[src/rtl/store_queue_if.sv]
// store_queue_if: groups the store queue's pipeline, ROB, load-lookup and
// cache signals into one bundle.
//   master : the pipeline, ROB and cache side; drives the in_* signals
//   slave  : the store queue; drives the out_* signals
// clk and reset are not part of the bundle.
interface store_queue_if #(
  parameter int SQ_DEPTH  = 8,
  parameter int ROB_IDX_W = 4
);
  localparam int PTR_W = $clog2(SQ_DEPTH);

  // store allocation
  logic                 in_store_valid;
  logic [31:0]          in_addr;
  logic [31:0]          in_data;
  logic [2:0]           in_funct3;
  logic [ROB_IDX_W-1:0] in_rob_idx;
  logic                 out_stall;
  // load forwarding lookup
  logic                 in_load_valid;
  logic [31:0]          in_load_addr;
  logic [2:0]           in_load_funct3;
  logic                 out_fwd_hit;
  logic [31:0]          out_fwd_data;
  logic                 out_load_stall;
  // commit / flush
  logic                 in_commit_valid;
  logic [ROB_IDX_W-1:0] in_commit_rob_idx;
  logic                 in_flush;
  // cache drain
  logic                 out_cache_req;
  logic [31:0]          out_cache_addr;
  logic [31:0]          out_cache_data;
  logic [2:0]           out_cache_funct3;
  logic                 in_cache_ready;
  // status
  logic [PTR_W:0]       out_count;
  logic                 out_empty;

  modport master (
    output in_store_valid, in_addr, in_data, in_funct3, in_rob_idx,
    output in_load_valid, in_load_addr, in_load_funct3,
    output in_commit_valid, in_commit_rob_idx, in_flush, in_cache_ready,
    input  out_stall, out_fwd_hit, out_fwd_data, out_load_stall,
    input  out_cache_req, out_cache_addr, out_cache_data, out_cache_funct3,
    input  out_count, out_empty
  );

  modport slave (
    input  in_store_valid, in_addr, in_data, in_funct3, in_rob_idx,
    input  in_load_valid, in_load_addr, in_load_funct3,
    input  in_commit_valid, in_commit_rob_idx, in_flush, in_cache_ready,
    output out_stall, out_fwd_hit, out_fwd_data, out_load_stall,
    output out_cache_req, out_cache_addr, out_cache_data, out_cache_funct3,
    output out_count, out_empty
  );
endinterface

[src/rtl/store_queue.sv]
// store_queue: in-order circular store queue between the memory stage and
// the data cache.
// - Stores are allocated at the tail and tagged with their ROB index.
// - The ROB commits stores. Committed stores drain from the head to the
//   cache over a ready/valid handshake.
// - Loads get combinational store-to-load forwarding from the youngest
//   overlapping store.
// - A flush drops every uncommitted entry.
// Ports:
//   clk   : clock; all state updates on the rising edge
//   reset : asynchronous, active-high
//   sq    : store_queue_if.slave; the allocate, load, commit/flush,
//           cache and status signals
module store_queue #(
  parameter int SQ_DEPTH  = 8,
  parameter int ROB_IDX_W = 4
) (
  input  logic           clk,
  input  logic           reset,
  store_queue_if.slave   sq
);
  localparam int PTR_W = $clog2(SQ_DEPTH);

  logic [31:0]          r_addr      [SQ_DEPTH];
  logic [31:0]          r_data      [SQ_DEPTH];
  logic [2:0]           r_funct3    [SQ_DEPTH];
  logic [ROB_IDX_W-1:0] r_rob       [SQ_DEPTH];
  logic [SQ_DEPTH-1:0]  r_valid;
  logic [SQ_DEPTH-1:0]  r_committed;
  logic [PTR_W-1:0]     r_head;
  logic [PTR_W-1:0]     r_tail;
  logic [PTR_W:0]       r_count;

  logic                 w_full;
  logic                 w_alloc;
  logic                 w_req;
  logic                 w_xfer;
  logic [SQ_DEPTH-1:0]  w_cmt_hit;
  logic [SQ_DEPTH-1:0]  w_cmt_nxt;
  logic [PTR_W:0]       w_ccnt;
  logic [PTR_W-1:0]     w_tail_nxt;
  logic [PTR_W:0]       w_count_nxt;

  logic [3:0]           w_lmask;
  logic [3:0]           w_smask;
  logic [PTR_W-1:0]     w_scan;
  logic [PTR_W-1:0]     w_sel;
  logic                 w_found;
  logic                 w_cover;
  logic [31:0]          w_sword;
  logic [31:0]          w_lword;
  logic [31:0]          w_ext;

  // Byte lanes touched by an access; sub-word accesses are aligned down.
  function automatic logic [3:0] f_mask(input logic [1:0] lo, input logic [2:0] f3);
    case (f3)
      3'b000, 3'b100: f_mask = 4'b0001 << lo;
      3'b001, 3'b101: f_mask = lo[1] ? 4'b1100 : 4'b0011;
      default:        f_mask = 4'b1111;
    endcase
  endfunction

  // Byte offset of the lowest lane of an access.
  function automatic logic [1:0] f_off(input logic [1:0] lo, input logic [2:0] f3);
    case (f3)
      3'b000, 3'b100: f_off = lo;
      3'b001, 3'b101: f_off = {lo[1], 1'b0};
      default:        f_off = 2'b00;
    endcase
  endfunction

  // A full queue drops the store even if the head drains this cycle, and
  // a flush drops any store offered in the same cycle.
  assign w_full  = (r_count == (PTR_W+1)'(SQ_DEPTH));
  assign w_alloc = sq.in_store_valid && !w_full && !sq.in_flush;
  assign w_req   = r_valid[r_head] && r_committed[r_head];
  assign w_xfer  = w_req && sq.in_cache_ready;

  // Commit is resolved before flush, so a store committed in the flush
  // cycle survives. Committed entries are contiguous from the head, so
  // their count gives the new tail position after a flush.
  always_comb begin
    w_cmt_hit = '0;
    w_cmt_nxt = '0;
    w_ccnt    = '0;
    for (int i = 0; i < SQ_DEPTH; i++) begin
      w_cmt_hit[i] = sq.in_commit_valid && r_valid[i] && !r_committed[i] &&
                     (r_rob[i] == sq.in_commit_rob_idx);
      w_cmt_nxt[i] = r_committed[i] | w_cmt_hit[i];
      if (r_valid[i] && w_cmt_nxt[i]) w_ccnt = w_ccnt + 1'b1;
    end
  end

  always_comb begin
    w_tail_nxt  = r_tail + PTR_W'(w_alloc);
    w_count_nxt = r_count + (PTR_W+1)'(w_alloc) - (PTR_W+1)'(w_xfer);
    if (sq.in_flush) begin
      w_tail_nxt  = r_head + w_ccnt[PTR_W-1:0];
      w_count_nxt = w_ccnt - (PTR_W+1)'(w_xfer);
    end
  end

  always_ff @(posedge clk or posedge reset) begin
    if (reset) begin
      r_head      <= '0;
      r_tail      <= '0;
      r_count     <= '0;
      r_valid     <= '0;
      r_committed <= '0;
      for (int i = 0; i < SQ_DEPTH; i++) begin
        r_addr[i]   <= '0;
        r_data[i]   <= '0;
        r_funct3[i] <= '0;
        r_rob[i]    <= '0;
      end
    end else begin
      r_head  <= r_head + PTR_W'(w_xfer);
      r_tail  <= w_tail_nxt;
      r_count <= w_count_nxt;
      for (int i = 0; i < SQ_DEPTH; i++) begin
        if (w_alloc && (r_tail == PTR_W'(i))) begin
          r_addr[i]      <= sq.in_addr;
          r_data[i]      <= sq.in_data;
          r_funct3[i]    <= sq.in_funct3;
          r_rob[i]       <= sq.in_rob_idx;
          r_valid[i]     <= 1'b1;
          r_committed[i] <= 1'b0;
        end else begin
          if (w_cmt_hit[i]) r_committed[i] <= 1'b1;
          if (w_xfer && (r_head == PTR_W'(i))) begin
            r_valid[i]     <= 1'b0;
            r_committed[i] <= 1'b0;
          end else if (sq.in_flush && !w_cmt_nxt[i]) begin
            r_valid[i] <= 1'b0;
          end
        end
      end
    end
  end

  // Forwarding scan: walk oldest to youngest so the last match wins, which
  // makes the youngest overlapping entry the selected one.
  always_comb begin
    w_lmask = f_mask(sq.in_load_addr[1:0], sq.in_load_funct3);
    w_found = 1'b0;
    w_sel   = r_head;
    w_scan  = r_head;
    for (int k = 0; k < SQ_DEPTH; k++) begin
      w_scan = r_head + PTR_W'(k);
      if ((k < int'(r_count)) && r_valid[w_scan] &&
          (r_addr[w_scan][31:2] == sq.in_load_addr[31:2]) &&
          (|(f_mask(r_addr[w_scan][1:0], r_funct3[w_scan]) & w_lmask))) begin
        w_found = 1'b1;
        w_sel   = w_scan;
      end
    end
  end

  always_comb begin
    w_smask = f_mask(r_addr[w_sel][1:0], r_funct3[w_sel]);
    w_cover = ((w_lmask & ~w_smask) == 4'b0000);
    // place store data in its memory lanes, then bring the load's lanes down
    w_sword = r_data[w_sel] << {f_off(r_addr[w_sel][1:0], r_funct3[w_sel]), 3'b000};
    w_lword = w_sword >> {f_off(sq.in_load_addr[1:0], sq.in_load_funct3), 3'b000};
    case (sq.in_load_funct3)
      3'b000:  w_ext = {{24{w_lword[7]}}, w_lword[7:0]};
      3'b001:  w_ext = {{16{w_lword[15]}}, w_lword[15:0]};
      3'b100:  w_ext = {24'h000000, w_lword[7:0]};
      3'b101:  w_ext = {16'h0000, w_lword[15:0]};
      default: w_ext = w_lword;
    endcase
  end

  assign sq.out_fwd_hit      = sq.in_load_valid && w_found && w_cover;
  assign sq.out_load_stall   = sq.in_load_valid && w_found && !w_cover;
  assign sq.out_fwd_data     = sq.out_fwd_hit ? w_ext : 32'h0;

  assign sq.out_stall        = sq.in_store_valid && w_full;
  assign sq.out_cache_req    = w_req;
  assign sq.out_cache_addr   = r_addr[r_head];
  assign sq.out_cache_data   = r_data[r_head];
  assign sq.out_cache_funct3 = r_funct3[r_head];
  assign sq.out_count        = r_count;
  assign sq.out_empty        = (r_count == '0);
endmodule

[src/flat_wrapper.sv]
// flat-port wrapper written by rule: the top's interface ports become plain ports
module store_queue_flat 
#(
  parameter int SQ_DEPTH  = 8,
  parameter int ROB_IDX_W = 4
)
  (clk, reset, sq_in_store_valid, sq_in_addr, sq_in_data, sq_in_funct3, sq_in_rob_idx, sq_in_load_valid, sq_in_load_addr, sq_in_load_funct3, sq_in_commit_valid, sq_in_commit_rob_idx, sq_in_flush, sq_in_cache_ready, sq_out_stall, sq_out_fwd_hit, sq_out_fwd_data, sq_out_load_stall, sq_out_cache_req, sq_out_cache_addr, sq_out_cache_data, sq_out_cache_funct3, sq_out_count, sq_out_empty);
  store_queue_if #(.SQ_DEPTH(SQ_DEPTH), .ROB_IDX_W(ROB_IDX_W)) sq_i ();
  input  logic clk;
  input  logic reset;
  input wire logic [$bits(sq_i.in_store_valid)-1:0] sq_in_store_valid;
  input wire logic [$bits(sq_i.in_addr)-1:0] sq_in_addr;
  input wire logic [$bits(sq_i.in_data)-1:0] sq_in_data;
  input wire logic [$bits(sq_i.in_funct3)-1:0] sq_in_funct3;
  input wire logic [$bits(sq_i.in_rob_idx)-1:0] sq_in_rob_idx;
  input wire logic [$bits(sq_i.in_load_valid)-1:0] sq_in_load_valid;
  input wire logic [$bits(sq_i.in_load_addr)-1:0] sq_in_load_addr;
  input wire logic [$bits(sq_i.in_load_funct3)-1:0] sq_in_load_funct3;
  input wire logic [$bits(sq_i.in_commit_valid)-1:0] sq_in_commit_valid;
  input wire logic [$bits(sq_i.in_commit_rob_idx)-1:0] sq_in_commit_rob_idx;
  input wire logic [$bits(sq_i.in_flush)-1:0] sq_in_flush;
  input wire logic [$bits(sq_i.in_cache_ready)-1:0] sq_in_cache_ready;
  output wire logic [$bits(sq_i.out_stall)-1:0] sq_out_stall;
  output wire logic [$bits(sq_i.out_fwd_hit)-1:0] sq_out_fwd_hit;
  output wire logic [$bits(sq_i.out_fwd_data)-1:0] sq_out_fwd_data;
  output wire logic [$bits(sq_i.out_load_stall)-1:0] sq_out_load_stall;
  output wire logic [$bits(sq_i.out_cache_req)-1:0] sq_out_cache_req;
  output wire logic [$bits(sq_i.out_cache_addr)-1:0] sq_out_cache_addr;
  output wire logic [$bits(sq_i.out_cache_data)-1:0] sq_out_cache_data;
  output wire logic [$bits(sq_i.out_cache_funct3)-1:0] sq_out_cache_funct3;
  output wire logic [$bits(sq_i.out_count)-1:0] sq_out_count;
  output wire logic [$bits(sq_i.out_empty)-1:0] sq_out_empty;
  assign sq_i.in_store_valid = sq_in_store_valid;
  assign sq_i.in_addr = sq_in_addr;
  assign sq_i.in_data = sq_in_data;
  assign sq_i.in_funct3 = sq_in_funct3;
  assign sq_i.in_rob_idx = sq_in_rob_idx;
  assign sq_i.in_load_valid = sq_in_load_valid;
  assign sq_i.in_load_addr = sq_in_load_addr;
  assign sq_i.in_load_funct3 = sq_in_load_funct3;
  assign sq_i.in_commit_valid = sq_in_commit_valid;
  assign sq_i.in_commit_rob_idx = sq_in_commit_rob_idx;
  assign sq_i.in_flush = sq_in_flush;
  assign sq_i.in_cache_ready = sq_in_cache_ready;
  assign sq_out_stall = sq_i.out_stall;
  assign sq_out_fwd_hit = sq_i.out_fwd_hit;
  assign sq_out_fwd_data = sq_i.out_fwd_data;
  assign sq_out_load_stall = sq_i.out_load_stall;
  assign sq_out_cache_req = sq_i.out_cache_req;
  assign sq_out_cache_addr = sq_i.out_cache_addr;
  assign sq_out_cache_data = sq_i.out_cache_data;
  assign sq_out_cache_funct3 = sq_i.out_cache_funct3;
  assign sq_out_count = sq_i.out_count;
  assign sq_out_empty = sq_i.out_empty;
  store_queue #(.SQ_DEPTH(SQ_DEPTH), .ROB_IDX_W(ROB_IDX_W)) u_core (.clk(clk), .reset(reset), .sq(sq_i));
endmodule
[config.mk]
export PLATFORM = ihp-sg13g2
export DESIGN_NAME = store_queue_flat
export DESIGN_NICKNAME = d
export VERILOG_FILES = /design/src/rtl/store_queue_if.sv /design/src/rtl/store_queue.sv /design/src/flat_wrapper.sv
export SDC_FILE = /design/constraint.sdc
export NUM_CORES = 2
export LEC_CHECK = 0
export ABC_AREA = 1
export BUFFER_PORTS_ARGS = -buffer_cell sg13g2_buf_2
export CORE_MARGIN = 22
export CORE_UTILIZATION = 68
export DETAILED_ROUTE_END_ITERATION = 7
export GPL_TIMING_DRIVEN = 0
export PLACE_DENSITY_LB_ADDON = 0.08
export SETUP_SLACK_MARGIN = 0.5
export SLEW_MARGIN = 15
export SYNTH_ARGS = -nofsm -noshare
export SYNTH_HDL_FRONTEND = slang
export SYNTH_SLANG_ARGS = --single-unit
[constraint.sdc]
create_clock -name clk -period 20.6 [get_ports clk]
set_input_delay 1.03 -clock clk [delete_from_list [all_inputs] [get_ports clk]]
set_output_delay 1.03 -clock clk [all_outputs]
set_load 0.05 [all_outputs]
==> results.json <==
{
  "initial_core_util_pct": 68.9,
  "fin_crit_ns": 9.70,
  "reg2reg_to": "u_core.sq.out_count[3]",
  "leakage_nw": 2410,
  "drtIter0Drc": 10686,
  "metal3_usage_pct": 42.0,
  "dp_slack_ns": 11.83,
  "syn2layout_area_growth_pct": 11.9,
  "yosys_warnings": 1,
  "cts_tree": "built",
  "slowest_delay_ns": 0.33,
  "fp.dieW_microns": 400,
  "netlist_area_sq_um": 86000,
  "drv_fanout": 1,
  "hold_path.class": "reg -> reg",
  "grt_first_pass_wirelength_microns": 510000,
  "tightest_slew_ns": 0.711,
  "antenna_cells": 0,
  "first_global_vias": 55636,
  "wl_per_cell_microns": 48.1,
  "ant_nets": 0,
  "rsz0062_at_grt": "false",
  "start_kind": "flip-flop",
  "ff_latch_area_sq_um": 29100,
  "slew_viol_final": 0,
  "p_total_mw": 9.80,
  "cap_violations": 0,
  "drc": 10,
  "core_area_sq_um": 125000,
  "cts.clk_slew.worst_paths_ns": 0.03,
  "violations": "DRC, fanout limit",
  "die_area_sq_um": 160000,
  "cpMaxStageDelayCell": "buf_1",
  "place_inst": 7840,
  "stdcell_count": 7941,
  "io_buffers": 187,
  "dp_hpwl_microns": 312000,
  "post_cts.repair.setup_buffers": 0,
  "routed_via_density": 7.98,
  "r2r_start": "u_core.r_head[2]",
  "worstRegToRegCells": 24,
  "yosysSeqAreaShare_pct": 33.8,
  "antenna_found_initial": 0,
  "slew_headroom_pct": 71.6,
  "hold_slack_ns": 0.292,
  "ir_drop_mv": 5.72,
  "cts-root-buf": "buf_16",
  "synthCells": 7094,
  "cts_resized": 0,
  "finalSetupViolCount": 0,
  "layout-drive-gt1-share_pct": 8.03,
  "cp.arrival_ns": 8.67,
  "synth_top_area_cell": "dfrbpq_1",
  "multi_input_area_sq_um": 46700,
  "via_count": 63388,
  "grt_busiest_layer": "Metal2",
  "fin_tns_setup_ns": 0,
  "cp_common_cell": "buf_1",
  "syn_nets": 7211,
  "die_h_microns": 400,
  "grt-ovfl-total": 0,
  "worstHoldStart": "u_core.r_addr[11]",
  "regToRegSetupSlack_ns": 15.82,
  "cp_max_fo": 8,
  "ioPinCount": 225,
  "grt_max_degree": 17,
  "cts_buffer_depth": 3,
  "gr-usage-all-layers_pct": 29.9,
  "p_per_area_nw_per_um2": 102,
  "hold_violations": 0,
  "wirelength_microns": 382000,
  "holdPathEnd": "u_core.r_addr[11]",
  "fin_crit_sh_pct": 47.1,
  "final_nets": 8053,
  "nWellTaps": 0,
  "hold_depth": 2,
  "fill_cells": 5792,
  "status": "finished, violations left",
  "crit_path_end_kind": "primary output",
  "cp.required_ns": 19.57,
  "yosysUniqueCellTypes": 37,
  "grtUsagemetal2_pct": 57.1,
  "synth_top_area_share_pct": 33.8,
  "insertion_delay_ns": 0.41,
  "clkSinkCount": 594,
  "rows": 93,
  "synth_seq_cells": 594,
  "setup_ws_ns": 10.90,
  "grtUsagemetal4_pct": 21.2,
  "synth_top_cells_by_area": "dfrbpq_1 34%, nand2_1 19%, o21ai_1 11%",
  "postCtsHoldBufs": 0,
  "max_freq_mhz": 103,
  "cts-buffers-inserted": 92,
  "worst_clock_skew_ns": 0.0462,
  "crit_type": "reg -> out",
  "htree_levels": 4,
  "synth.avg_cell_area_sq_um": 12.1,
  "gp_congestion": 0.906,
  "drt-pass1-iter-count": 8
}
==> power by group <==
group	switching, mW	total [mW]	internal (mW)
Clock	0.366	1.06	0.691
Combinational	4.22	6.11	1.89
Sequential	0.339	2.63	2.29
==> logic make-up (layout without fill, tap and decap cells) <==
logic type                count (synthesis)  in the layout  share of synthesized area [%]
and+or+nand+nor                        3649           3649                           33.4
AOI/OAI and AO/OA                      1642           1642                           18.2
buffers and inverters                  1053           1900                           11.8
DFF                                     594            594                           33.8
xor gates and xnor gates                141            141                           2.38
muxes                                    15             15                          0.316
==> synthesized netlist by cell type <==
cell         n
buf_2       52
nand2_1   2218
and3_1      22
a21oi_2      4
nor2_1     430
or4_1        1
a21o_1      47
inv_8        3
nor4_1      14
or2_1        3
nor2_2      22
nor2b_2      4
nand4_1     42
xnor2_1    122
nand3_1    495
inv_4        8
inv_1      516
and4_1       4
buf_1      258
nand2b_1   148
mux2_1      15
a221oi_1    79
and2_1      63
inv_2        3
a22oi_1     78
buf_16      20
buf_8      126
dfrbpq_1   594
buf_4       67
nor3_2      10
nor3_1      58
o21ai_1   1073
xor2_1      19
a21oi_1    361
nand3b_1    20
nor2b_1     61
nand2_2     34
==> layout by cell type (no fill, tap or decap), types with 42 or more instances in the layout <==
| cell type | count |
|---|---|
| a21o_1 | 47 |
| a21oi_1 | 361 |
| a221oi_1 | 79 |
| a22oi_1 | 78 |
| and2_1 | 63 |
| buf_1 | 819 |
| buf_16 | 118 |
| buf_2 | 239 |
| buf_4 | 67 |
| buf_8 | 126 |
| dfrbpq_1 | 594 |
| inv_1 | 517 |
| nand2_1 | 2218 |
| nand2b_1 | 148 |
| nand3_1 | 495 |
| nand4_1 | 42 |
| nor2_1 | 430 |
| nor2b_1 | 61 |
| nor3_1 | 58 |
| o21ai_1 | 1073 |
| xnor2_1 | 122 |
==> layer usage <==
layer | wire, microns | vias up
Metal1 | - | 25358
Metal2 | 117000 | 28062
Metal3 | 142000 | 7809
Metal4 | 102000 | 2159
Metal5 | 20200 | -
==> worst max path at each step <==
stage,from,endpoint,slack (ns)
after floorplan,reset,u_core.r_addr[0],9.40
after global routing,u_core.r_head[1],sq_out_fwd_data[21],10.92
final,u_core.r_head[1],sq_out_fwd_data[21],10.90
after CTS,u_core.r_head[1],sq_out_fwd_data[21],11.42
after global placement,reset,u_core.r_addr[50],5.14
after detailed placement,u_core.r_head[1],sq_out_fwd_data[21],11.83
==> critical path, delay by kind of cell, from the launching register on <==
kind                      cells  cell delay [ns]
buffers and inverters        26             4.96
and+or+nand+nor              21             1.80
AOI/OAI and AO/OA             5             0.95
DFF                           1             0.21
xor gates and xnor gates      1             0.17
==> sequential cells by signal, indices dropped and copies added, names as in the netlist <==
name and cells:
u_core.r_addr 256, u_core.r_data 256, u_core.r_rob 32, u_core.r_funct3 24
u_core.r_committed 8, u_core.r_valid 8, u_core.sq.out_count 4, u_core.r_head 3
u_core.r_tail 3
==> metrics by stage <==
step                instance area, sq um  util, %
detailed placement                 91800     73.5
CTS                                96200     77.1
finish                             96200     77.1
global placement                   87700     70.2
floorplan                          86000        -
global route                       96200     77.1
==> cell type report <==
class	instances	share of cell area, %
multi-input combinational	5447	48.6
sequential	594	30.2
buffer	523	7.48
clock inverter	1	0.00566
clock buffer	98	4.62
timing repair buffer	748	5.99
inverter	530	3.09
Power figures use the tool's default switching activity.
